This run uses the IHP SG13G2 PDK with a modified .lib file. The gates' delay, capacitance and power values were changed, so the results differ from those of the original IHP SG13G2. The other PDK files (.lef, .gds, wire RC) are unchanged.

[config.mk]
export PLATFORM = ihp-sg13g2
export DESIGN_NAME = alu_issue_stage
export DESIGN_NICKNAME = d
export VERILOG_FILES = /design/src/rtl/alu_pkg.sv /design/src/rtl/Alu32bit.sv /design/src/rtl/alu_cmd_fifo.sv /design/src/rtl/alu_issue_stage.sv
export SDC_FILE = /design/constraint.sdc
export NUM_CORES = 1
export LEC_CHECK = 0
export BUFFER_PORTS_ARGS = -buffer_cell sg13g2_buf_1
export CELL_PAD_IN_SITES_DETAIL_PLACEMENT = 0
export CELL_PAD_IN_SITES_GLOBAL_PLACEMENT = 1
export CORE_ASPECT_RATIO = 1.1
export CORE_MARGIN = 17
export CORE_UTILIZATION = 55
export DETAILED_ROUTE_END_ITERATION = 7
export LIB_FILES = /design/modified/sg13g2_stdcell_typ_1p20V_25C.lib
export PLACE_DENSITY = 0.95
export SLEW_MARGIN = 40
export SYNTH_ARGS = -nofsm -noshare
export SYNTH_HDL_FRONTEND = slang
export SYNTH_SLANG_ARGS = --single-unit
[constraint.sdc]
create_clock -name clk -period 14.3 [get_ports clk]
set_clock_uncertainty 0.15 [all_clocks]
set_input_delay 0.715 -clock clk [delete_from_list [all_inputs] [get_ports clk]]
set_output_delay 0.715 -clock clk [all_outputs]
set_load 0.02 [all_outputs]
[src/rtl/alu_pkg.sv]
// Shared types and function codes for the ALU issue stage.
// Latency: n/a (types and constants only).
// Backpressure: n/a.
package alu_pkg;

  localparam logic [2:0] ALU_ADD  = 3'b000;
  localparam logic [2:0] ALU_SUB  = 3'b001;
  localparam logic [2:0] ALU_AND  = 3'b010;
  localparam logic [2:0] ALU_OR   = 3'b011;
  localparam logic [2:0] ALU_XOR  = 3'b100;
  localparam logic [2:0] ALU_NOTA = 3'b101;
  localparam logic [2:0] ALU_PASS = 3'b110;
  localparam logic [2:0] ALU_NOTB = 3'b111;

  // One queued operation request.
  typedef struct packed {
    logic [2:0]  f;
    logic [31:0] a;
    logic [31:0] b;
    logic        chain;
  } alu_cmd_t;

endpackage

[src/rtl/Alu32bit.sv]
// 32-bit combinational ALU: eight functions selected by F, carry out on Cout.
// Latency: zero cycles (purely combinational).
// Backpressure: none; output follows inputs.
// Ports: F function code, A/B operands, R result, Cout carry (add carry,
// sub no-borrow, 0 for logic functions).
module Alu32bit
  import alu_pkg::*;
(
  input  logic [2:0]  F,
  input  logic [31:0] A,
  input  logic [31:0] B,
  output logic [31:0] R,
  output logic        Cout
);

  always_comb begin
    R    = '0;
    Cout = 1'b0;
    case (F)
      ALU_ADD:  {Cout, R} = {1'b0, A} + {1'b0, B};
      // Two's-complement subtract: carry out set means no borrow (A >= B).
      ALU_SUB:  {Cout, R} = {1'b0, A} + {1'b0, ~B} + 33'd1;
      ALU_AND:  R = A & B;
      ALU_OR:   R = A | B;
      ALU_XOR:  R = A ^ B;
      ALU_NOTA: R = ~A;
      ALU_PASS: R = A;
      ALU_NOTB: R = ~B;
      default:  R = '0;
    endcase
  end

endmodule

[src/rtl/alu_cmd_fifo.sv]
// Generic circular command FIFO with occupancy count and full/empty flags.
// Latency: a pushed entry is visible at head_dat one cycle after the push.
// Backpressure: caller must not push when full nor pop when empty.
// Ports: clk/rst, push/push_dat write side, pop/head_dat read side,
// count occupancy, full, empty.
module alu_cmd_fifo #(
  parameter int DEPTH = 4,
  parameter int W     = 8
) (
  input  logic                     clk,
  input  logic                     rst,
  input  logic                     push,
  input  logic [W-1:0]             push_dat,
  input  logic                     pop,
  output logic [W-1:0]             head_dat,
  output logic [$clog2(DEPTH):0]   count,
  output logic                     full,
  output logic                     empty
);

  localparam int PW = $clog2(DEPTH);
  localparam int CW = PW + 1;

  logic [DEPTH-1:0][W-1:0] mem_q, mem_d;
  logic [PW-1:0]           wr_ptr_q, wr_ptr_d;
  logic [PW-1:0]           rd_ptr_q, rd_ptr_d;
  logic [CW-1:0]           count_q, count_d;

  always_comb begin
    mem_d    = mem_q;
    wr_ptr_d = wr_ptr_q;
    rd_ptr_d = rd_ptr_q;
    count_d  = count_q;
    // DEPTH is a power of two, so pointer overflow is the modulo wrap.
    if (push) begin
      mem_d[wr_ptr_q] = push_dat;
      wr_ptr_d        = wr_ptr_q + PW'(1);
    end
    if (pop) begin
      rd_ptr_d = rd_ptr_q + PW'(1);
    end
    case ({push, pop})
      2'b10:   count_d = count_q + CW'(1);
      2'b01:   count_d = count_q - CW'(1);
      default: count_d = count_q;
    endcase
  end

  always_ff @(posedge clk or posedge rst) begin
    if (rst) begin
      mem_q    <= '0;
      wr_ptr_q <= '0;
      rd_ptr_q <= '0;
      count_q  <= '0;
    end else begin
      mem_q    <= mem_d;
      wr_ptr_q <= wr_ptr_d;
      rd_ptr_q <= rd_ptr_d;
      count_q  <= count_d;
    end
  end

  assign head_dat = mem_q[rd_ptr_q];
  assign count    = count_q;
  assign full     = (count_q == CW'(DEPTH));
  assign empty    = (count_q == '0);

endmodule

[src/rtl/alu_issue_stage.sv]
// Buffers ALU requests, issues the head through Alu32bit into a registered result.
// Latency: request accepted at edge k is presented with out_valid after edge k+1.
// Backpressure: out_valid && !out_ready freezes result and acc; FIFO fills, in_ready drops at full.
// Ports: clk, rst (async high); in_valid/in_ready/in_f/in_a/in_b/in_chain request side;
// out_valid/out_ready/out_r/out_cout/out_zero/out_neg result side; count FIFO occupancy.
module alu_issue_stage
  import alu_pkg::*;
#(
  parameter int DEPTH = 4
) (
  input  logic                   clk,
  input  logic                   rst,
  input  logic                   in_valid,
  output logic                   in_ready,
  input  logic [2:0]             in_f,
  input  logic [31:0]            in_a,
  input  logic [31:0]            in_b,
  input  logic                   in_chain,
  output logic                   out_valid,
  input  logic                   out_ready,
  output logic [31:0]            out_r,
  output logic                   out_cout,
  output logic                   out_zero,
  output logic                   out_neg,
  output logic [$clog2(DEPTH):0] count
);

  alu_cmd_t    push_cmd;
  alu_cmd_t    head_cmd;
  logic        fifo_full;
  logic        fifo_empty;
  logic        push;
  logic        issue;
  logic [31:0] a_eff;
  logic [31:0] alu_r;
  logic        alu_cout;

  logic        out_valid_q, out_valid_d;
  logic [31:0] out_r_q, out_r_d;
  logic        out_cout_q, out_cout_d;
  logic        out_zero_q, out_zero_d;
  logic        out_neg_q, out_neg_d;
  logic [31:0] acc_q, acc_d;

  // in_ready depends only on registered occupancy and reset, never on out_ready.
  assign in_ready = !fifo_full && !rst;
  assign push     = in_valid && in_ready;
  assign push_cmd = '{f: in_f, a: in_a, b: in_b, chain: in_chain};

  // Issue whenever a command is waiting and the result register is free or draining.
  assign issue = !fifo_empty && (!out_valid_q || out_ready);

  alu_cmd_fifo #(
    .DEPTH (DEPTH),
    .W     ($bits(alu_cmd_t))
  ) u_fifo (
    .clk      (clk),
    .rst      (rst),
    .push     (push),
    .push_dat (push_cmd),
    .pop      (issue),
    .head_dat (head_cmd),
    .count    (count),
    .full     (fifo_full),
    .empty    (fifo_empty)
  );

  // acc_q tracks the last issued result, consumed or not.
  assign a_eff = head_cmd.chain ? acc_q : head_cmd.a;

  Alu32bit u_alu (
    .F    (head_cmd.f),
    .A    (a_eff),
    .B    (head_cmd.b),
    .R    (alu_r),
    .Cout (alu_cout)
  );

  always_comb begin
    out_valid_d = out_valid_q;
    out_r_d     = out_r_q;
    out_cout_d  = out_cout_q;
    out_zero_d  = out_zero_q;
    out_neg_d   = out_neg_q;
    acc_d       = acc_q;
    if (issue) begin
      out_valid_d = 1'b1;
      out_r_d     = alu_r;
      out_cout_d  = alu_cout;
      out_zero_d  = (alu_r == '0);
      out_neg_d   = alu_r[31];
      acc_d       = alu_r;
    end else if (out_valid_q && out_ready) begin
      out_valid_d = 1'b0;
    end
  end

  always_ff @(posedge clk or posedge rst) begin
    if (rst) begin
      out_valid_q <= 1'b0;
      out_r_q     <= '0;
      out_cout_q  <= 1'b0;
      out_zero_q  <= 1'b0;
      out_neg_q   <= 1'b0;
      acc_q       <= '0;
    end else begin
      out_valid_q <= out_valid_d;
      out_r_q     <= out_r_d;
      out_cout_q  <= out_cout_d;
      out_zero_q  <= out_zero_d;
      out_neg_q   <= out_neg_d;
      acc_q       <= acc_d;
    end
  end

  assign out_valid = out_valid_q;
  assign out_r     = out_r_q;
  assign out_cout  = out_cout_q;
  assign out_zero  = out_zero_q;
  assign out_neg   = out_neg_q;

endmodule

[ihp-sg13g2_excerpts/config.mk]
# From ihp-sg13g2/config.mk (excerpt)
# The design's config.mk overrides what is set with ?=.
export DONT_USE_CELLS += \
sg13g2_lgcp_1 \
sg13g2_sighold \
sg13g2_slgcp_1 \
sg13g2_dfrbp_2
export IO_PLACER_V ?= Metal2
export IO_PLACER_H ?= Metal3
export MIN_ROUTING_LAYER    ?= Metal2
export MAX_ROUTING_LAYER    ?= Metal5
[ihp-sg13g2_excerpts/tech.lef]
# From ihp-sg13g2/lef/sg13g2_tech.lef (excerpt)
LAYER Metal1
  TYPE ROUTING ;
  DIRECTION HORIZONTAL ;
  PITCH 0.42 ;
  WIDTH 0.16 ;
END Metal1
LAYER Metal2
  TYPE ROUTING ;
  DIRECTION VERTICAL ;
  PITCH 0.48 ;
  WIDTH 0.20 ;
END Metal2
LAYER Metal3
  TYPE ROUTING ;
  DIRECTION HORIZONTAL ;
  PITCH 0.42 ;
  WIDTH 0.20 ;
END Metal3
LAYER Metal4
  TYPE ROUTING ;
  DIRECTION VERTICAL ;
  PITCH 0.48 ;
  WIDTH 0.20 ;
END Metal4
LAYER Metal5
  TYPE ROUTING ;
  DIRECTION HORIZONTAL ;
  PITCH 0.42 ;
  WIDTH 0.20 ;
END Metal5
# From ihp-sg13g2/lef/sg13g2_stdcell.lef (excerpt)
SITE CoreSite
  CLASS CORE ;
  SIZE 0.48 BY 3.78 ;
END CoreSite
[ihp-sg13g2_excerpts/setRC.tcl]
# From ihp-sg13g2/setRC.tcl (excerpt)
# Resistance in kohm and capacitance in pF, per um of wire. Final timing uses extracted values instead.
set_layer_rc -layer Metal2 -resistance 2.53519E-03 -capacitance 1.69121E-04
set_layer_rc -layer Metal3 -resistance 1.54329E-03 -capacitance 1.82832E-04
set_layer_rc -layer Metal4 -resistance 6.31424E-04 -capacitance 1.66454E-04
set_layer_rc -layer Metal5 -resistance 6.84051E-04 -capacitance 8.57431E-05
set_wire_rc -signal -resistance 2.07259E-03 -capacitance 1.73072E-04
set_wire_rc -clock -resistance 2.48603E-03 -capacitance 1.44812E-04
[ihp-sg13g2_excerpts/modified/cells.lib]
/* modified .lib: these are not the original PDK's values */
/* Excerpt of the modified library that the flow read. It holds, for a selection of cell families,
   the type with the most instances after synthesis (run 1). Some cells of the worst setup path
   after layout (run 1) are included. Delay tables are given for some arcs of that path, cut to the
   rows and columns near its slews and loads. Of an arc's conditions, only those that set its delay
   on the path are kept. The other tables are samples, cut to their first index points. Everything
   else is left out. */
/* /design/modified/sg13g2_stdcell_typ_1p20V_25C.lib (modified) */
library (sg13g2_stdcell_typ_1p20V_25C) {
  delay_model : table_lookup;
  capacitive_load_unit (1,pf);
  leakage_power_unit : "1pW";
  time_unit : "1ns";
  voltage_unit : "1V";
  nom_voltage : 1.2;
  power_lut_template (POWER_7x7ds1) {
    variable_1 : input_transition_time;
    variable_2 : total_output_net_capacitance;
  }
  lu_table_template (TIMING_DELAY_7x7ds1) {
    variable_1 : input_net_transition;
    variable_2 : total_output_net_capacitance;
  }
  power_lut_template (passive_POWER_7x1ds1) {
    variable_1 : input_transition_time;
  }
  cell (sg13g2_a21oi_1) {
    area : 9.072;
    cell_leakage_power : 177.439;
    pin (Y) {
      direction : "output";
      function : "!((A1*A2)+B1)";
    }
    pin (A1) {
      direction : "input";
      capacitance : 0.00397837;
      rise_capacitance : 0.00394141;
      fall_capacitance : 0.00401533;
    }
    pin (A2) {
      direction : "input";
      capacitance : 0.00402533;
      rise_capacitance : 0.00408648;
      fall_capacitance : 0.00396417;
    }
    pin (B1) {
      direction : "input";
      capacitance : 0.00379934;
      rise_capacitance : 0.00389242;
      fall_capacitance : 0.00370628;
    }
  }
  cell (sg13g2_a221oi_1) {
    area : 14.5152;
    pin (Y) {
      direction : "output";
      function : "!((A1*A2)+(B1*B2)+C1)";
      timing () {
        related_pin : "B1";
        timing_sense : negative_unate;
        timing_type : combinational;
        when : "(A1 * !A2 * B2 * !C1)";
        cell_rise (TIMING_DELAY_7x7ds1) {
          index_1 ("0.0966, 0.174");
          index_2 ("0.001, 0.0234, 0.039");
          values ( \
            "0.135537, 0.361805, 0.515153", \
            "0.15716, 0.390628, 0.544362" \
          );
        }
      }
    }
    pin (A1) {
      direction : "input";
      capacitance : 0.00391585;
      rise_capacitance : 0.00388245;
      fall_capacitance : 0.00394924;
    }
    pin (A2) {
      direction : "input";
      capacitance : 0.00396326;
      rise_capacitance : 0.004027;
      fall_capacitance : 0.00389953;
    }
    pin (B1) {
      direction : "input";
      capacitance : 0.00386038;
      rise_capacitance : 0.0038494;
      fall_capacitance : 0.00387136;
    }
    pin (B2) {
      direction : "input";
      capacitance : 0.00398718;
      rise_capacitance : 0.00407253;
      fall_capacitance : 0.00390184;
    }
    pin (C1) {
      direction : "input";
      capacitance : 0.00376979;
      rise_capacitance : 0.00387205;
      fall_capacitance : 0.00366753;
    }
  }
  cell (sg13g2_and2_1) {
    area : 9.072;
    cell_leakage_power : 218.8;
    pin (X) {
      direction : "output";
      function : "(A*B)";
    }
    pin (A) {
      direction : "input";
      capacitance : 0.00254256;
      rise_capacitance : 0.00254437;
      fall_capacitance : 0.00254074;
    }
    pin (B) {
      direction : "input";
      capacitance : 0.00253612;
      rise_capacitance : 0.0025895;
      fall_capacitance : 0.00248274;
    }
  }
  cell (sg13g2_and4_1) {
    area : 14.5152;
    pin (X) {
      direction : "output";
      function : "(A*B*C*D)";
      timing () {
        related_pin : "D";
        timing_sense : positive_unate;
        timing_type : combinational;
        cell_rise (TIMING_DELAY_7x7ds1) {
          index_1 ("0.0186, 0.0966");
          index_2 ("0.001, 0.0234");
          values ( \
            "0.238834, 0.380501", \
            "0.286628, 0.42895" \
          );
        }
      }
    }
    pin (A) {
      direction : "input";
      capacitance : 0.00236977;
      rise_capacitance : 0.0023564;
      fall_capacitance : 0.00238314;
    }
    pin (B) {
      direction : "input";
      capacitance : 0.00249579;
      rise_capacitance : 0.00253026;
      fall_capacitance : 0.00246131;
    }
    pin (C) {
      direction : "input";
      capacitance : 0.00249119;
      rise_capacitance : 0.00253497;
      fall_capacitance : 0.00244741;
    }
    pin (D) {
      direction : "input";
      capacitance : 0.00249915;
      rise_capacitance : 0.00255237;
      fall_capacitance : 0.00244592;
    }
  }
  cell (sg13g2_buf_1) {
    area : 7.2576;
    cell_leakage_power : 165.475;
    pin (X) {
      direction : "output";
      function : "A";
      timing () {
        related_pin : "A";
        timing_sense : positive_unate;
        timing_type : combinational;
        cell_rise (TIMING_DELAY_7x7ds1) {
          index_1 ("0.0966, 0.174, 0.3294, 0.6408, 1.263");
          index_2 ("0.039, 0.0648, 0.108, 0.18");
          values ( \
            "0.270025, 0.370566, 0.539034, 0.819246", \
            "0.30008, 0.400791, 0.569033, 0.84967", \
            "0.34466, 0.444916, 0.612961, 0.893326", \
            "0.408964, 0.509092, 0.676512, 0.956698", \
            "0.501484, 0.600813, 0.76846, 1.04719" \
          );
        }
      }
    }
    pin (A) {
      direction : "input";
      capacitance : 0.00255763;
      rise_capacitance : 0.00259078;
      fall_capacitance : 0.00252448;
    }
  }
  cell (sg13g2_dfrbpq_1) {
    area : 48.9888;
    cell_leakage_power : 469.675;
    pin (Q) {
      direction : "output";
      function : "IQ";
      timing () {
        related_pin : "CLK";
        timing_sense : non_unate;
        timing_type : rising_edge;
        cell_rise (TIMING_DELAY_7x7ds1) {
          index_1 ("0.0186, 0.0966, 0.174");
          index_2 ("0.001, 0.0234, 0.039");
          values ( \
            "0.209458, 0.296885, 0.354928", \
            "0.259803, 0.348001, 0.4062", \
            "0.2942, 0.382235, 0.440419" \
          );
        }
      }
    }
    pin (CLK) {
      direction : "input";
      capacitance : 0.00282507;
      rise_capacitance : 0.00302874;
      fall_capacitance : 0.00258746;
      internal_power () {
        rise_power (passive_POWER_7x1ds1) {
          index_1 ("0.0186, 0.0966");
          values ( \
            "0.00762229, 0.00735574" \
          );
        }
      }
    }
    pin (D) {
      direction : "input";
      capacitance : 0.00144801;
      rise_capacitance : 0.00143772;
      fall_capacitance : 0.00145831;
    }
    pin (RESET_B) {
      direction : "input";
      capacitance : 0.00518839;
      rise_capacitance : 0.00519852;
      fall_capacitance : 0.00517995;
    }
    ff (IQ,IQN) {
      clear : "RESET_B'";
      clocked_on : "CLK";
      next_state : "D";
    }
  }
  cell (sg13g2_inv_1) {
    area : 5.4432;
    cell_leakage_power : 91.3546;
    pin (Y) {
      direction : "output";
      function : "!(A)";
      timing () {
        related_pin : "A";
        timing_sense : negative_unate;
        timing_type : combinational;
        cell_rise (TIMING_DELAY_7x7ds1) {
          index_1 ("0.0186, 0.0966");
          index_2 ("0.001, 0.0234");
          values ( \
            "0.031464, 0.129892", \
            "0.0609451, 0.19489" \
          );
        }
      }
    }
    pin (A) {
      direction : "input";
      capacitance : 0.00295347;
      rise_capacitance : 0.00300678;
      fall_capacitance : 0.00290018;
    }
  }
  cell (sg13g2_mux2_1) {
    area : 18.144;
    cell_leakage_power : 325.167;
    pin (X) {
      direction : "output";
      function : "(!S*A0)+(S*A1)";
      internal_power () {
        related_pin : "S";
        rise_power (POWER_7x7ds1) {
          index_1 ("0.0186, 0.0966, 0.174");
          index_2 ("0.001, 0.0234");
          values ( \
            "0.0106198, 0.0110651", \
            "0.010513, 0.0109357", \
            "0.0104764, 0.0108163" \
          );
        }
      }
    }
    pin (A0) {
      direction : "input";
      capacitance : 0.00361472;
      rise_capacitance : 0.00366991;
      fall_capacitance : 0.0035595;
    }
    pin (A1) {
      direction : "input";
      capacitance : 0.00374999;
      rise_capacitance : 0.00380497;
      fall_capacitance : 0.00369502;
    }
    pin (S) {
      direction : "input";
      capacitance : 0.0065654;
      rise_capacitance : 0.00662557;
      fall_capacitance : 0.00650524;
    }
  }
  cell (sg13g2_mux2_2) {
    area : 19.9584;
    pin (X) {
      direction : "output";
      function : "(!S*A0)+(S*A1)";
      timing () {
        related_pin : "A0";
        timing_sense : positive_unate;
        timing_type : combinational;
        cell_fall (TIMING_DELAY_7x7ds1) {
          index_1 ("0.0966, 0.174");
          index_2 ("0.001, 0.0468");
          values ( \
            "0.260526, 0.413634", \
            "0.30834, 0.465097" \
          );
        }
      }
    }
    pin (A0) {
      direction : "input";
      capacitance : 0.0036037;
      rise_capacitance : 0.00365502;
      fall_capacitance : 0.00355238;
    }
    pin (A1) {
      direction : "input";
      capacitance : 0.00373785;
      rise_capacitance : 0.00378934;
      fall_capacitance : 0.00368636;
    }
    pin (S) {
      direction : "input";
      capacitance : 0.00655483;
      rise_capacitance : 0.00661518;
      fall_capacitance : 0.00649448;
    }
  }
  cell (sg13g2_nand2_1) {
    area : 7.2576;
    cell_leakage_power : 106.432;
    pin (Y) {
      direction : "output";
      function : "!(A*B)";
    }
    pin (A) {
      direction : "input";
      capacitance : 0.00300137;
      rise_capacitance : 0.00304475;
      fall_capacitance : 0.00295799;
    }
    pin (B) {
      direction : "input";
      capacitance : 0.00309724;
      rise_capacitance : 0.00321987;
      fall_capacitance : 0.00297461;
    }
  }
  cell (sg13g2_nand3_1) {
    area : 9.072;
    pin (Y) {
      direction : "output";
      function : "!(A*B*C)";
      timing () {
        related_pin : "C";
        timing_sense : negative_unate;
        timing_type : combinational;
        cell_fall (TIMING_DELAY_7x7ds1) {
          index_1 ("0.0966, 0.174");
          index_2 ("0.001, 0.0234, 0.039");
          values ( \
            "0.106932, 0.288654, 0.409176", \
            "0.128857, 0.322736, 0.444846" \
          );
        }
      }
    }
    pin (A) {
      direction : "input";
      capacitance : 0.00299496;
      rise_capacitance : 0.00303237;
      fall_capacitance : 0.00295755;
    }
    pin (B) {
      direction : "input";
      capacitance : 0.00312987;
      rise_capacitance : 0.00323951;
      fall_capacitance : 0.00302023;
    }
    pin (C) {
      direction : "input";
      capacitance : 0.00309834;
      rise_capacitance : 0.00322426;
      fall_capacitance : 0.00297241;
    }
  }
  cell (sg13g2_nor2_1) {
    area : 7.2576;
    cell_leakage_power : 120.239;
    pin (Y) {
      direction : "output";
      function : "!(A+B)";
    }
    pin (A) {
      direction : "input";
      capacitance : 0.00325353;
      rise_capacitance : 0.00322303;
      fall_capacitance : 0.00328402;
    }
    pin (B) {
      direction : "input";
      capacitance : 0.00312339;
      rise_capacitance : 0.00320226;
      fall_capacitance : 0.00304451;
    }
  }
  cell (sg13g2_nor4_2) {
    area : 21.7728;
    pin (Y) {
      direction : "output";
      function : "!(A+B+C+D)";
      timing () {
        related_pin : "B";
        timing_sense : negative_unate;
        timing_type : combinational;
        cell_rise (TIMING_DELAY_7x7ds1) {
          index_1 ("0.0966, 0.174, 0.3294");
          index_2 ("0.001, 0.0468, 0.078");
          values ( \
            "0.191069, 0.591467, 0.859547", \
            "0.215012, 0.622256, 0.890903", \
            "0.248001, 0.68064, 0.950733" \
          );
        }
      }
    }
    pin (A) {
      direction : "input";
      capacitance : 0.006162;
      rise_capacitance : 0.00609081;
      fall_capacitance : 0.00623318;
    }
    pin (B) {
      direction : "input";
      capacitance : 0.00611736;
      rise_capacitance : 0.0060988;
      fall_capacitance : 0.00613592;
    }
    pin (C) {
      direction : "input";
      capacitance : 0.0060691;
      rise_capacitance : 0.00609916;
      fall_capacitance : 0.00603905;
    }
    pin (D) {
      direction : "input";
      capacitance : 0.00592135;
      rise_capacitance : 0.00611899;
      fall_capacitance : 0.00572371;
    }
  }
  cell (sg13g2_o21ai_1) {
    area : 9.072;
    cell_leakage_power : 116.509;
    pin (Y) {
      direction : "output";
      function : "!((A1+A2)*B1)";
      timing () {
        related_pin : "A1";
        timing_sense : negative_unate;
        timing_type : combinational;
        cell_rise (TIMING_DELAY_7x7ds1) {
          index_1 ("0.0966, 0.174, 0.3294");
          index_2 ("0.001, 0.0234");
          values ( \
            "0.149697, 0.40197", \
            "0.178798, 0.445511", \
            "0.220083, 0.525198" \
          );
        }
      }
      internal_power () {
        related_pin : "B1";
        rise_power (POWER_7x7ds1) {
          index_1 ("0.0186, 0.0966");
          index_2 ("0.001, 0.0234, 0.039");
          values ( \
            "0.00144996, 0.00188966, 0.00188313", \
            "0.00131865, 0.00168758, 0.00172094" \
          );
        }
      }
    }
    pin (A1) {
      direction : "input";
      capacitance : 0.00374242;
      rise_capacitance : 0.00384524;
      fall_capacitance : 0.0036396;
    }
    pin (A2) {
      direction : "input";
      capacitance : 0.00370807;
      rise_capacitance : 0.00391557;
      fall_capacitance : 0.00350056;
    }
    pin (B1) {
      direction : "input";
      capacitance : 0.00356269;
      rise_capacitance : 0.00366258;
      fall_capacitance : 0.0034628;
    }
  }
  cell (sg13g2_or2_1) {
    area : 9.072;
    cell_leakage_power : 125.236;
    pin (X) {
      direction : "output";
      function : "(A+B)";
    }
    pin (A) {
      direction : "input";
      capacitance : 0.00328344;
      rise_capacitance : 0.00327087;
      fall_capacitance : 0.00329599;
    }
    pin (B) {
      direction : "input";
      capacitance : 0.00305517;
      rise_capacitance : 0.00312412;
      fall_capacitance : 0.00298621;
    }
  }
  cell (sg13g2_or3_1) {
    area : 12.7008;
    pin (X) {
      direction : "output";
      function : "(A+B+C)";
      timing () {
        related_pin : "B";
        timing_sense : positive_unate;
        timing_type : combinational;
        cell_rise (TIMING_DELAY_7x7ds1) {
          index_1 ("0.3294, 0.6408");
          index_2 ("0.001, 0.0234");
          values ( \
            "0.306413, 0.439089", \
            "0.40245, 0.549623" \
          );
        }
      }
    }
    pin (A) {
      direction : "input";
      capacitance : 0.00345033;
      rise_capacitance : 0.0034644;
      fall_capacitance : 0.00343627;
    }
    pin (B) {
      direction : "input";
      capacitance : 0.00336175;
      rise_capacitance : 0.00341063;
      fall_capacitance : 0.00331287;
    }
    pin (C) {
      direction : "input";
      capacitance : 0.0031961;
      rise_capacitance : 0.00332419;
      fall_capacitance : 0.00306802;
    }
  }
  cell (sg13g2_xnor2_1) {
    area : 14.5152;
    cell_leakage_power : 177.238;
    pin (Y) {
      direction : "output";
      function : "!(A^B)";
      timing () {
        related_pin : "A";
        timing_sense : non_unate;
        timing_type : combinational;
        cell_rise (TIMING_DELAY_7x7ds1) {
          index_1 ("0.0186, 0.0966");
          index_2 ("0.001, 0.0234, 0.039");
          values ( \
            "0.0919294, 0.315041, 0.467026", \
            "0.138475, 0.369405, 0.522006" \
          );
        }
      }
    }
    pin (A) {
      direction : "input";
      capacitance : 0.00663371;
      rise_capacitance : 0.00667288;
      fall_capacitance : 0.00659455;
    }
    pin (B) {
      direction : "input";
      capacitance : 0.00600421;
      rise_capacitance : 0.00602934;
      fall_capacitance : 0.00597907;
    }
  }
}
The following results are with the modified .lib, not the original.
# After elaboration in Yosys (flattened, before gate mapping)
# Index checks and enable logic that the tools add are counted.
[totals] reg_bits=315 in_bits=72 out_inout_bits=40 elab_cells=63
[op_classes] addsub=7 order_cmp=3 eq_ne=10 n_mux=11 bitwise=5 reduce_logical=15
[ops] operator="272-bit bitwise mux" n=1
[ops] operator="32-bit one-hot mux with 8 select lines" n=1
[ops] operator="68-bit binary-select mux with 2-bit select" n=1
[ops] operator="68-bit demux with 2-bit select" n=1
[ops] operator="68-bit two-way mux" n=2
[ops] operator="32-bit by 32-bit adder with 33-bit output" n=2
[ops] operator="32-bit NOT" n=2
[ops] operator="33-bit by 1-bit adder with 33-bit output (second input constant)" n=1
[ops] operator="32-bit bitwise AND" n=1
[ops] operator="32-bit zero test" n=1
[ops] operator="32-bit two-way mux" n=1
[ops] operator="32-bit bitwise OR" n=1
[ops] operator="32-bit bitwise XOR" n=1
[ops] operator="3-bit equality test (second input constant)" n=5
[ops] operator="3-bit by 2-bit equality test with 1-bit output (second input constant)" n=2
[ops] operator="3-bit zero test" n=2
[ops] operator="2-bit by 3-bit < comparator with 1-bit output (second input constant)" n=2
[ops] operator="3-bit one-hot mux with 2 select lines" n=1
[ops] operator="1-bit logical AND" n=5
[ops] operator="2-bit by 1-bit adder with 2-bit output (second input constant)" n=2
[ops] operator="1-bit zero test" n=4
[ops] operator="2-bit nonzero test" n=2
[ops] operator="3-bit by 1-bit adder with 3-bit output (second input constant)" n=1
[ops] operator="3-bit by 1-bit equality test with 1-bit output (second input constant)" n=1
[ops] operator="other kinds (7)" n=8

# Longest topological paths before layout
# Gate-level depths: netlist (run 1).
[depth] ltp_word=7 ltp_mapped=26 mapped_depth_nobuf=17

# Hierarchy
# A second synthesis (run 1) with hierarchy kept.
[hier_totals] cells_unflattened=2049 hier_area_um2=37412.8
[modules_own_cells] mod="alu_cmd_fifo" n_inst=1 cells_each=692 area_each_um2=22516.7
[modules_own_cells] mod="Alu32bit" n_inst=1 cells_each=1230 area_each_um2=11599.3
[modules_own_cells] mod="alu_issue_stage" n_inst=1 cells_each=127 area_each_um2=3296.8

# Least setup slack after synthesis (run 1)
# No wires, ideal clock.
[synth_timing] kind="reg2reg" from="reg u_fifo.rd_ptr_q[1]" to="reg out_zero_q, in the netlist out_zero" setup_ps=188 t_arrival_ps=5249 slack_ps=8714 stages_incl_launch_ff=25 period_less_slack_ps=5586 path_cell_list="dfrbpq_1 > buf_16 > mux4_1 > buf_8 > mux2_1 > buf_2 > xnor2_1 > or4_1 > nor4_2 > a221oi_1 > buf_8 > o21ai_1 > buf_4 > a221oi_1 > buf_8 > or3_1 > nand3b_1 > buf_4 > a221oi_1 > o21ai_1 > and4_1 > nand3_1 > nor4_2 > nand4_1 > o21ai_1"
[synth_between] elab_chain_len=7 word_cells_on_any_way=21
[synth_rtl] element="start, declared" line="alu_cmd_fifo.sv:26" rtl="logic [PW-1:0] rd_ptr_q, rd_ptr_d;"
[synth_rtl] element="start signal, assigned" line="alu_cmd_fifo.sv:58" rtl="rd_ptr_q <= rd_ptr_d;"
[synth_rtl] element="68-bit binary-select mux with 2-bit select *" line="alu_cmd_fifo.sv:63" rtl="assign head_dat = mem_q[rd_ptr_q];"
[synth_rtl] element="68-bit two-way mux (not written as such) *" line="alu_cmd_fifo.sv:63"
[synth_rtl] element="32-bit two-way mux / 32-bit NOT (equally long branches)" line="alu_issue_stage.sv:69, Alu32bit.sv:22, Alu32bit.sv:28"
[synth_rtl] element="32-bit by 32-bit adder with 33-bit output" line="Alu32bit.sv:22" rtl="ALU_SUB: {Cout, R} = {1'b0, A} + {1'b0, ~B} + 33'd1;"
[synth_rtl] element="33-bit by 1-bit adder with 33-bit output" line="Alu32bit.sv:22"
[synth_rtl] element="32-bit one-hot mux with 8 select lines *" line="Alu32bit.sv:19" rtl="case (F)"
[synth_rtl] element="32-bit zero test *" line="alu_issue_stage.sv:90" rtl="out_zero_d = (alu_r == '0);"
[synth_rtl] element="end signal, assigned" line="alu_issue_stage.sv:110" rtl="out_zero_q <= out_zero_d;"
[synth_rtl] element="end, declared" line="alu_issue_stage.sv:41" rtl="logic out_zero_q, out_zero_d;"
# Mark *: on every way between the ends. The rest lies on a longest branch, timed or not. The select of a mux whose other input is x is not followed.
# A chain may end at the register's enable or synchronous reset.

# Worst setup path after layout (run 1)
# Same ends and word-level chain as after synthesis.

# The excerpt's cells in the synthesized netlist (run 1)
[synth_cells_by_type] cell_type="mux2_1" n=335 total_area_um2=6078.2
[synth_cells_by_type] cell_type="dfrbpq_1" n=314 total_area_um2=15382.5
[synth_cells_by_type] cell_type="nand2_1" n=173 total_area_um2=1255.6
[synth_cells_by_type] cell_type="nor2_1" n=167 total_area_um2=1212.0
[synth_cells_by_type] cell_type="o21ai_1" n=163 total_area_um2=1478.7
[synth_cells_by_type] cell_type="buf_1" n=124 total_area_um2=899.9
[synth_cells_by_type] cell_type="a21oi_1" n=116 total_area_um2=1052.4
[synth_cells_by_type] cell_type="a221oi_1" n=68 total_area_um2=987.0
[synth_cells_by_type] cell_type="nand3_1" n=64 total_area_um2=580.6
[synth_cells_by_type] cell_type="inv_1" n=59 total_area_um2=321.1
[synth_cells_by_type] cell_type="and2_1" n=37 total_area_um2=335.7
[synth_cells_by_type] cell_type="xnor2_1" n=27 total_area_um2=391.9
[synth_cells_by_type] cell_type="or2_1" n=27 total_area_um2=244.9
[synth_cells_by_type] cell_type="or3_1" n=18 total_area_um2=228.6
[synth_cells_by_type] cell_type="and4_1" n=6 total_area_um2=87.1
[synth_cells_by_type] cell_type="nor4_2" n=3 total_area_um2=65.3
[synth_cells_by_type] cell_type="mux2_2" n=1 total_area_um2=20.0
[synth_cells_by_type] cell_type="other types (20)" n=447 total_area_um2=6771.5
[synth_cells_by_type] cell_type="all cells" n=2149 total_area_um2=37393.2

# Slew, load and delay along the final worst setup path (run 1)
# Extracted parasitics: loads include the wires, and delays are computed at the effective capacitance, not at the whole load.
[layout_launch] kind="reg2reg" launch_clock_arrival_ns=0.4953
[layout_arcs] cell_type="dfrbpq_1" arc="CLK->Q" edges="rise->rise" input_wire_delay_ns=0.0000 input_slew_ns=0.0401 load_cap_pF=0.0180 cell_delay_ns=0.2898
[layout_arcs] cell_type="buf_1" arc="A->X" edges="rise->rise" input_wire_delay_ns=0.0001 input_slew_ns=0.1083 load_cap_pF=0.0530 cell_delay_ns=0.3286
[layout_arcs] cell_type="buf_1" arc="A->X" edges="rise->rise" input_wire_delay_ns=0.0005 input_slew_ns=0.3080 load_cap_pF=0.0861 cell_delay_ns=0.5209
[layout_arcs] cell_type="buf_1" arc="A->X" edges="rise->rise" input_wire_delay_ns=0.0014 input_slew_ns=0.4948 load_cap_pF=0.1299 cell_delay_ns=0.7303
[layout_arcs] cell_type="mux4_1" arc="S0->X" edges="rise->fall" input_wire_delay_ns=0.0014 input_slew_ns=0.7409 load_cap_pF=0.0154 cell_delay_ns=0.7220
[layout_arcs] cell_type="mux2_2" arc="A0->X" edges="fall->fall" input_wire_delay_ns=0.0005 input_slew_ns=0.1595 load_cap_pF=0.0110 cell_delay_ns=0.3335
[layout_arcs] cell_type="xnor2_1" arc="A->Y" edges="fall->rise" input_wire_delay_ns=0.0001 input_slew_ns=0.0872 load_cap_pF=0.0298 cell_delay_ns=0.4248
[layout_arcs] cell_type="or4_1" arc="B->X" edges="rise->rise" input_wire_delay_ns=0.0004 input_slew_ns=0.5318 load_cap_pF=0.0131 cell_delay_ns=0.4810
[layout_arcs] cell_type="nor4_2" arc="A->Y" edges="rise->fall" input_wire_delay_ns=0.0002 input_slew_ns=0.1355 load_cap_pF=0.0060 cell_delay_ns=0.1167
[layout_arcs] cell_type="a221oi_1" arc="B1->Y" edges="fall->rise" input_wire_delay_ns=0.0001 input_slew_ns=0.1049 load_cap_pF=0.0368 cell_delay_ns=0.4959
[layout_arcs] cell_type="o21ai_1" arc="A1->Y" edges="rise->fall" input_wire_delay_ns=0.0009 input_slew_ns=0.5637 load_cap_pF=0.0237 cell_delay_ns=0.4892
[layout_arcs] cell_type="a221oi_1" arc="C1->Y" edges="fall->rise" input_wire_delay_ns=0.0004 input_slew_ns=0.3464 load_cap_pF=0.0389 cell_delay_ns=0.5310
[layout_arcs] cell_type="or3_1" arc="B->X" edges="rise->rise" input_wire_delay_ns=0.0009 input_slew_ns=0.5915 load_cap_pF=0.0068 cell_delay_ns=0.4250
[layout_arcs] cell_type="nand3b_1" arc="C->Y" edges="rise->fall" input_wire_delay_ns=0.0001 input_slew_ns=0.0992 load_cap_pF=0.0235 cell_delay_ns=0.2946
[layout_arcs] cell_type="a221oi_1" arc="A1->Y" edges="fall->rise" input_wire_delay_ns=0.0006 input_slew_ns=0.2873 load_cap_pF=0.0174 cell_delay_ns=0.3696
[layout_arcs] cell_type="or3_1" arc="A->X" edges="rise->rise" input_wire_delay_ns=0.0002 input_slew_ns=0.3122 load_cap_pF=0.0035 cell_delay_ns=0.3317
[layout_arcs] cell_type="and4_1" arc="D->X" edges="rise->rise" input_wire_delay_ns=0.0000 input_slew_ns=0.0657 load_cap_pF=0.0120 cell_delay_ns=0.3376
[layout_arcs] cell_type="nand3_1" arc="C->Y" edges="rise->fall" input_wire_delay_ns=0.0001 input_slew_ns=0.1237 load_cap_pF=0.0067 cell_delay_ns=0.1618
[layout_arcs] cell_type="nor4_2" arc="B->Y" edges="fall->rise" input_wire_delay_ns=0.0000 input_slew_ns=0.1693 load_cap_pF=0.0136 cell_delay_ns=0.3256
[layout_arcs] cell_type="nand4_1" arc="D->Y" edges="rise->fall" input_wire_delay_ns=0.0003 input_slew_ns=0.2718 load_cap_pF=0.0073 cell_delay_ns=0.2552
[layout_arcs] cell_type="o21ai_1" arc="A1->Y" edges="fall->rise" input_wire_delay_ns=0.0001 input_slew_ns=0.1707 load_cap_pF=0.0025 cell_delay_ns=0.1952
[layout_capture] t_arrival_ns=8.6639 t_required_ns=14.4496 slack_ns=5.7857

The following results are with the modified .lib, not the original.
==> results.json, run 1 <==
{
  "clockRootBuffer": "buf_8",
  "status": "complete, no violations",
  "synth-seq-cells": 314,
  "wl_metal3_um": 37700,
  "start_util": 0.561,
  "ant_nets": 0,
  "post-cts-setup-buffer-count": 0,
  "diodes": 0,
  "syn_avg_cell_area_um2": 17.4,
  "cts_hold_buffers": 0,
  "drtPass1Iterations": 5,
  "fp.dieW_um": 283,
  "endpoint_kind": "flip-flop",
  "die_height_um": 307,
  "cts_max_path_buffers": 3,
  "grt_max_degree": 9,
  "rsz0062_at_grt": "false",
  "dieArea_um2": 86900,
  "synthDistinctLibCells": 37,
  "finalHoldViolCount": 0,
  "gp_congestion": 0.542,
  "syn_area_um2": 37400,
  "tns_ns": 0,
  "max_stage_delay_ns": 0.73,
  "vias": 18300,
  "drv_slew": 0,
  "area.growth.synth_to_final_pct": 6.67,
  "ys.warnings.count": 1,
  "synth_top_area_share": 0.411,
  "drv_fanout": 0,
  "hold_start": "out_zero",
  "required_ns": 14.45,
  "cp-start-kind": "flip-flop",
  "path_class": "flip-flop to flip-flop",
  "core_um2": 66600,
  "tapCellCount": 0,
  "r2r_slack_ns": 5.79,
  "synth_common_cells": "mux2_1, dfrbpq_1, nand2_1, nor2_1, o21ai_1",
  "syn_nets": 2221,
  "setup_viol": 0,
  "ios": 112,
  "r2r-start": "u_fifo.rd_ptr_q[1]",
  "hp-class": "flip-flop to flip-flop",
  "cts_tree": "done",
  "rr_worst_depth": 20,
  "worst_pin_slew_ns": 0.928,
  "antenna_found_initial": 0,
  "insertion_delay_ns": 0.50,
  "slew_headroom": 0.630,
  "cpMaxStageDelayCell": "buf_1",
  "port_buffers": 111,
  "clkSlewWorstSetupHoldPaths_ns": 0.04,
  "r2r_end": "out_zero",
  "yosysTopAreaCell": "dfrbpq_1",
  "ys_top_cells_by_area": "dfrbpq_1, mux2_1, mux4_1, o21ai_1, nand2_1",
  "drive_above_1_share": 0.0305,
  "fmax_mhz": 117,
  "gr-total-overflow": 0,
  "cts_resized": 0,
  "route.metal4.wl_um": 6510,
  "drc": 0,
  "drv_cap": 0,
  "worstPathArrival_ns": 8.66,
  "ys.flop_type": "dfrbpq_1",
  "synth.most_common_cell": "mux2_1",
  "metal2_length_um": 43300,
  "cts-buffers-inserted": 49,
  "grt_pass1_wl_um": 132000,
  "avgViaCountPerCell": 7.86,
  "synth-seq-area-share": 0.411,
  "grtUsageTotal": 0.129,
  "worstHoldPathCells": 2,
  "row_count": 71,
  "totalWireLength_um": 87600,
  "grt_pass1_vias": 17400,
  "finalNetCount": 2398,
  "htree_levels": 3,
  "wl_per_cell_um": 37.7,
  "dp.final_hpwl_um": 66500,
  "critPathMaxFanout": 8,
  "cp_cell_sequence": "buf_1 > buf_1 > buf_1 > mux4_1 > mux2_2 > xnor2_1 > or4_1 > nor4_2 > a221oi_1 > o21ai_1 > a221oi_1 > or3_1 > nand3b_1 > a221oi_1 > or3_1 > and4_1 > nand3_1 > nor4_2 > nand4_1 > o21ai_1",
  "drtIter0Drc": 1591,
  "finalCritPeriodShare": 0.595,
  "cts_sinks": 314,
  "hold-path-endpoint": "out_zero",
  "synthCells": 2149,
  "finalCriticalPeriod_ns": 8.51
}
-- how the worst max path moves through the flow --
| stage | from | to | slack, ns | depth (start not counted) |
|---|---|---|---|---|
| 2_1_floorplan | rst | acc_q[0] | 4.47 | 1 |
| 5_1_grt | u_fifo.rd_ptr_q[1] | out_zero | 5.35 | 20 |
| 4_1_cts | u_fifo.rd_ptr_q[1] | out_zero | 5.96 | 20 |
| 6_report | u_fifo.rd_ptr_q[1] | out_zero | 5.79 | 20 |
| 3_3_place_gp | u_fifo.rd_ptr_q[1] | out_zero | 6.13 | 21 |
| 3_5_place_dp | u_fifo.rd_ptr_q[1] | out_zero | 6.06 | 20 |
-- logic make-up after synthesis --
family | after synthesis | share of synthesized area
AND/OR/NAND/NOR | 685 | 0.160
AO/OA/AOI/OAI | 425 | 0.118
multiplexers | 403 | 0.231
flip-flops | 314 | 0.411
buffers and inverters | 289 | 0.0664
XOR/XNOR | 33 | 0.0128
-- area by class of cell --
cell class                      count  area (um2)
Fill cell                        3201       26700
Multi-Input combinational cell   1546       19500
Sequential cell                   314       15400
Timing Repair Buffer              354        2570
Clock buffer                       50        2070
Inverter                           61         336
-- flip-flops by register name, indices dropped and copies added (netlist names) --
signal and flops:
u_fifo.wr_ptr_q 2, u_fifo.rd_ptr_q 2, acc_q 31, out_zero 1
out_cout 1, u_fifo.count 3, u_fifo.mem_q 272, out_valid 1
out_neg 1
-- cell usage in the layout, fill, tap and decap left out, types with 27 or more instances in the layout --
cell	n
a21o_1	34
a21oi_1	116
a221oi_1	68
a22oi_1	43
and2_1	37
buf_1	354
buf_16	41
dfrbpq_1	314
inv_1	59
mux2_1	335
mux4_1	67
nand2_1	173
nand2b_1	33
nand3_1	64
nor2_1	167
nor3_1	60
o21ai_1	163
or2_1	27
xnor2_1	27
-- metal layers --
metal	share of wire	vias up	global-route usage
Metal5	0.0021	-	0.000315
Metal4	0.074	28	0.00668
Metal3	0.43	950	0.194
Metal2	0.49	8891	0.333
Metal1	-	8413	-
-- critical path, delay by kind of cell, from the launching register on --
family / cells / cell delay, ns
flops: 1 / 0.29
compound gates: 5 / 2.09
mux: 2 / 1.05
simple gates: 9 / 2.74
buf+inv: 3 / 1.58
xor+xnor: 1 / 0.42
-- through the flow --
| step | hold slack [ns] | cell area, um2 | setup slack (ns) | util | cells |
|---|---|---|---|---|---|
| after floorplan | 0.268 | 37400 | 4.47 | - | 2149 |
| after global placement | 0.263 | 37800 | 6.13 | 0.568 | 2275 |
| after detailed placement | 0.253 | 37800 | 6.06 | 0.568 | 2275 |
| after CTS | 0.269 | 39900 | 5.96 | 0.599 | 2325 |
| after global routing | 0.308 | 39900 | 5.35 | 0.599 | 2325 |
| final | 0.272 | 39900 | 5.79 | 0.599 | 2325 |
Power of run 1 is not shown: default switching activity piles up to over one toggle a cycle in this logic, so the estimate is an artifact.
==> run 2: changes to the inputs <==
ABC_AREA = 1   (was not set)
CORE_UTILIZATION = 48   (was 55)
PLACE_DENSITY = 0.93   (was 0.95)
clock period = 8.3 ns   (was 14.3 ns; I/O delays follow)
The following results are with the modified .lib, not the original.
==> results.json, run 2 <==
{
  "diodes": 0,
  "synth-seq-area-share": 0.440,
  "crit_buf_inv": 7,
  "final_core_util": 0.524,
  "cp-start-kind": "flip-flop",
  "final_area_um2": 37600,
  "drv_slew": 0,
  "synth_common_cells": "nand2_1, o21ai_1, dfrbpq_1, a21oi_1, inv_1",
  "synth-seq-cells": 314,
  "max_stage_delay_ns": 0.50,
  "timing.hold.ws_ns": 0.126,
  "insertion_delay_ns": 0.43,
  "final_common_cell": "nand2_1",
  "grtUsageTotal": 0.104,
  "worstPathArrival_ns": 7.16,
  "totalWireLength_um": 75000,
  "final_cell_mix": "nand2_1, o21ai_1, buf_1",
  "ys_top_cells_by_area": "dfrbpq_1, o21ai_1, nand2_1, a21oi_1, nor2_1",
  "rsz0062_at_grt": "false",
  "path_class": "flip-flop to flip-flop",
  "drc": 0,
  "worst_pin_slew_ns": 0.647,
  "synthCells": 2524,
  "synth.most_common_cell": "nand2_1",
  "yosysTopAreaCell": "dfrbpq_1",
  "cts_resized": 0,
  "area.growth.synth_to_final_pct": 7.66,
  "cts_tree": "done",
  "dieArea_um2": 92400,
  "htree_levels": 3,
  "clockRootBuffer": "buf_16",
  "port_buffers": 111,
  "ys.flop_type": "dfrbpq_1",
  "grt_pass1_wl_um": 116000,
  "crit_top_cell": "nand2_2",
  "endpoint_kind": "flip-flop",
  "drv_fanout": 0,
  "cts_max_path_buffers": 3,
  "place_area_um2": 35400,
  "critPathMaxFanout": 8,
  "ios": 112,
  "regMostFlops": "u_fifo.mem_q",
  "tapCellCount": 0,
  "drive_above_1_share": 0.0869,
  "core_um2": 71800,
  "gp_congestion": 0.509,
  "vias": 18000,
  "finalCriticalPeriod_ns": 7.05,
  "antenna_found_initial": 0,
  "die_height_um": 317,
  "finalHoldViolCount": 0,
  "syn_nets": 2596,
  "wl_per_cell_um": 27.0,
  "syn_avg_cell_area_um2": 13.9,
  "finalCritPeriodShare": 0.850,
  "drv_cap": 0,
  "start_util": 0.487,
  "cts_sinks": 314,
  "largest_register_ffs": 272,
  "route.metal4.wl_um": 4290,
  "setup_viol": 0,
  "grt_pass1_vias": 17400,
  "cts-buffers-inserted": 49,
  "critPathTopFamily": "simple AND/OR/NAND/NOR gates",
  "post-cts-setup-buffer-count": 0,
  "ys.warnings.count": 1,
  "hp-class": "input port to flip-flop",
  "ant_nets": 0,
  "drtPass1Iterations": 5,
  "fp.dieW_um": 291,
  "metal2_length_um": 36900,
  "status": "complete, no violations",
  "row_count": 74,
  "required_ns": 8.41,
  "dp.final_hpwl_um": 59400,
  "cts_hold_buffers": 0,
  "synth_top_area_share": 0.440,
  "tns_ns": 0,
  "grt_max_degree": 9,
  "syn_area_um2": 35000,
  "synthDistinctLibCells": 34,
  "clkSlewWorstSetupHoldPaths_ns": 0.04,
  "slew_headroom": 0.742,
  "cpMaxStageDelayCell": "dfrbpq_1",
  "gr-total-overflow": 0,
  "finalNetCount": 2847,
  "fmax_mhz": 142,
  "avgViaCountPerCell": 6.48,
  "drtIter0Drc": 1097,
  "wl_metal3_um": 33600
}
-- run 2: cell types whose count changed after synthesis, moves of 67 or more --
cell | previous run | this run
nand2_2 | 0 | 101
a21oi_1 | 116 | 273
mux2_1 | 335 | 7
inv_1 | 59 | 247
nand2_1 | 173 | 460
mux4_1 | 67 | 0
o21ai_1 | 163 | 377
-- run 2: area by class of cell --
| type | count | area, um2 |
|---|---|---|
| fillers | 4176 | 34200 |
| clock buffers | 50 | 2270 |
| repair buffers | 362 | 2630 |
| multi-input cells | 1769 | 15700 |
| inverters | 279 | 1670 |
| flip-flops and latches | 314 | 15400 |
-- run 2: worst min-delay path: stages --
cell	delay, ns
buf_1	0.08
nor2_1	0.07
a21oi_1	0.04
-- run 2: cell families after synthesis --
logic type,Yosys count,share of synthesized area
XOR/XNOR,12,0.00498
multiplexers,7,0.00363
AND/OR/NAND/NOR,997,0.234
AO/OA/AOI/OAI,753,0.206
buffers and inverters,441,0.111
flip-flops,314,0.440
-- run 2: metrics by stage --
step           worst slack, ns  cells
2_1_floorplan             2.97   2524
3_3_place_gp              1.58   2724
3_5_place_dp              1.35   2724
4_1_cts                   1.31   2774
5_1_grt                  0.596   2774
6_report                  1.25   2774
-- run 2: final timing paths --
path / depth (start not counted) / endpoint / from / slack [ns]
max: 44 / out_zero / u_fifo.rd_ptr_q[0] / 1.25
min: 3 / u_fifo.mem_q[106] / in_a[5] / 0.13
max reg2reg: 44 / out_zero / u_fifo.rd_ptr_q[0] / 1.25
min reg2reg: 2 / out_zero / out_zero / 0.27
max in group asynchronous: 9 / u_fifo.mem_q[213] / rst / 5.20
min in group asynchronous: 2 / u_fifo.count[0] / rst / 0.30
-- run 2: routing by layer --
layer	up-vias	GRT usage	share of wire
Metal5	-	0	0.0021
Metal4	21	0.00352	0.057
Metal3	656	0.167	0.45
Metal2	8298	0.253	0.49
Metal1	8996	-	-
Power of run 2 is left out for the same reason.
==> run 3: changes to the inputs <==
CORE_UTILIZATION = 44   (was 48)
PLACE_DENSITY = 0.9   (was 0.93)
clock period = 6.11 ns   (was 8.3 ns; I/O delays follow)
The following results are with the modified .lib, not the original.
==> results.json, run 3 (synthesis gave the netlist of run 2 again) <==
{
  "drv_cap": 0,
  "finalHoldViolCount": 0,
  "area.growth.synth_to_final_pct": 13.0,
  "clkSlewWorstSetupHoldPaths_ns": 0.04,
  "drv_fanout": 0,
  "drtPass1Iterations": 5,
  "tns_ns": 0,
  "required_ns": 6.21,
  "drive_above_1_share": 0.102,
  "final_cell_mix": "buf_1, nand2_1, o21ai_1",
  "gp_congestion": 0.520,
  "largest_register_ffs": 272,
  "ios": 112,
  "endpoint_kind": "flip-flop",
  "final_area_um2": 39500,
  "grt_pass1_wl_um": 118000,
  "cts_sinks": 314,
  "die_height_um": 330,
  "final_common_cell": "buf_1",
  "drtIter0Drc": 1039,
  "status": "complete, no violations",
  "port_buffers": 111,
  "clockRootBuffer": "buf_16",
  "tapCellCount": 0,
  "cpMaxStageDelayCell": "dfrbpq_2",
  "row_count": 77,
  "slew_headroom": 0.728,
  "antenna_found_initial": 0,
  "fp.dieW_um": 303,
  "multi_input_comb_area_um2": 15800,
  "path_class": "flip-flop to flip-flop",
  "finalCritPeriodShare": 0.998,
  "finalNetCount": 3019,
  "timing.hold.ws_ns": 0.0383,
  "nFillCells": 4633,
  "hp-class": "input port to flip-flop",
  "critPathTopFamily": "buffers and inverters",
  "final_core_util": 0.506,
  "cts_tree": "done",
  "cp-start-kind": "flip-flop",
  "crit_top_cell": "buf_1",
  "dieArea_um2": 99800,
  "ant_nets": 0,
  "vias": 18600,
  "insertion_delay_ns": 0.42,
  "seq_area_um2": 15400,
  "place_area_um2": 35800,
  "cts-buffers-inserted": 49,
  "cts_max_path_buffers": 3,
  "worstPathArrival_ns": 6.19,
  "wl_per_cell_um": 26.5,
  "diodes": 0,
  "setup_viol": 0,
  "finalCriticalPeriod_ns": 6.10,
  "core_um2": 78100,
  "regMostFlops": "u_fifo.mem_q",
  "grt_pass1_vias": 17800,
  "max_stage_delay_ns": 0.43,
  "crit_buf_inv": 34,
  "drv_slew": 0,
  "dp.final_hpwl_um": 60500,
  "fmax_mhz": 164,
  "htree_levels": 3,
  "gr-total-overflow": 0,
  "worst_pin_slew_ns": 0.681,
  "drc": 0,
  "grtUsageTotal": 0.0982,
  "totalWireLength_um": 78000,
  "start_util": 0.448,
  "critPathMaxFanout": 8,
  "avgViaCountPerCell": 6.30,
  "grt_max_degree": 9
}
## run 3: cell types whose count changed in the layout (fill, tap and decap cells not counted), sizes merged
cell,change
dlygate4sd3,+28
buf,+144
## run 3: through the flow
step	cells	setup slack, ns
detailed placement	2769	0.0371
global route	2946	-0.402
finish	2946	0.0141
global placement	2769	0.142
CTS	2846	0.00748
floorplan	2524	0.784
## run 3: path summary, 6_finish.rpt
| kind | slack (ns) | from | depth (start not counted) | endpoint |
|---|---|---|---|---|
| min in group asynchronous | 0.65 | rst | 3 | u_fifo.rd_ptr_q[0] |
| worst min register to register | 0.27 | u_fifo.mem_q[250] | 2 | u_fifo.mem_q[250] |
| max in group asynchronous | 3.71 | rst | 7 | u_fifo.mem_q[85] |
| worst max-delay path | 0.01 | u_fifo.rd_ptr_q[0] | 45 | acc_q[1] |
| worst min-delay path | 0.04 | in_a[10] | 3 | u_fifo.mem_q[111] |
| worst max register to register | 0.01 | u_fifo.rd_ptr_q[0] | 45 | acc_q[1] |
## run 3: final cells by class
| type | count | share of cell area |
|---|---|---|
| clock buffer | 50 | 0.0574 |
| inverter | 279 | 0.0427 |
| multi-input combinational | 1769 | 0.399 |
| sequential | 314 | 0.389 |
| timing repair buffer | 534 | 0.111 |
## run 3: repair_timing
| item | CTS | global route |
|---|---|---|
| hold buffers | 27 | 1 |
| endpoints found under the hold margin | 27 | 1 |
| endpoints found under the setup margin | 0 | 9 |
| resized for setup | 0 | 64 |
| setup buffers | 0 | 102 |
## run 3: routing by layer
layer,routed length (um),vias up,global-route usage
Metal1,-,9362,-
Metal2,38700,8587,0.241
Metal3,35300,605,0.159
Metal4,3920,12,0.00224
Metal5,79,-,0.000305
## run 3: worst min-delay path, cell delays in order
cell	delay, ns
buf_1	0.09
nor2_1	0.11
a21oi_1	0.05
Power of run 3 is left out for the same reason.
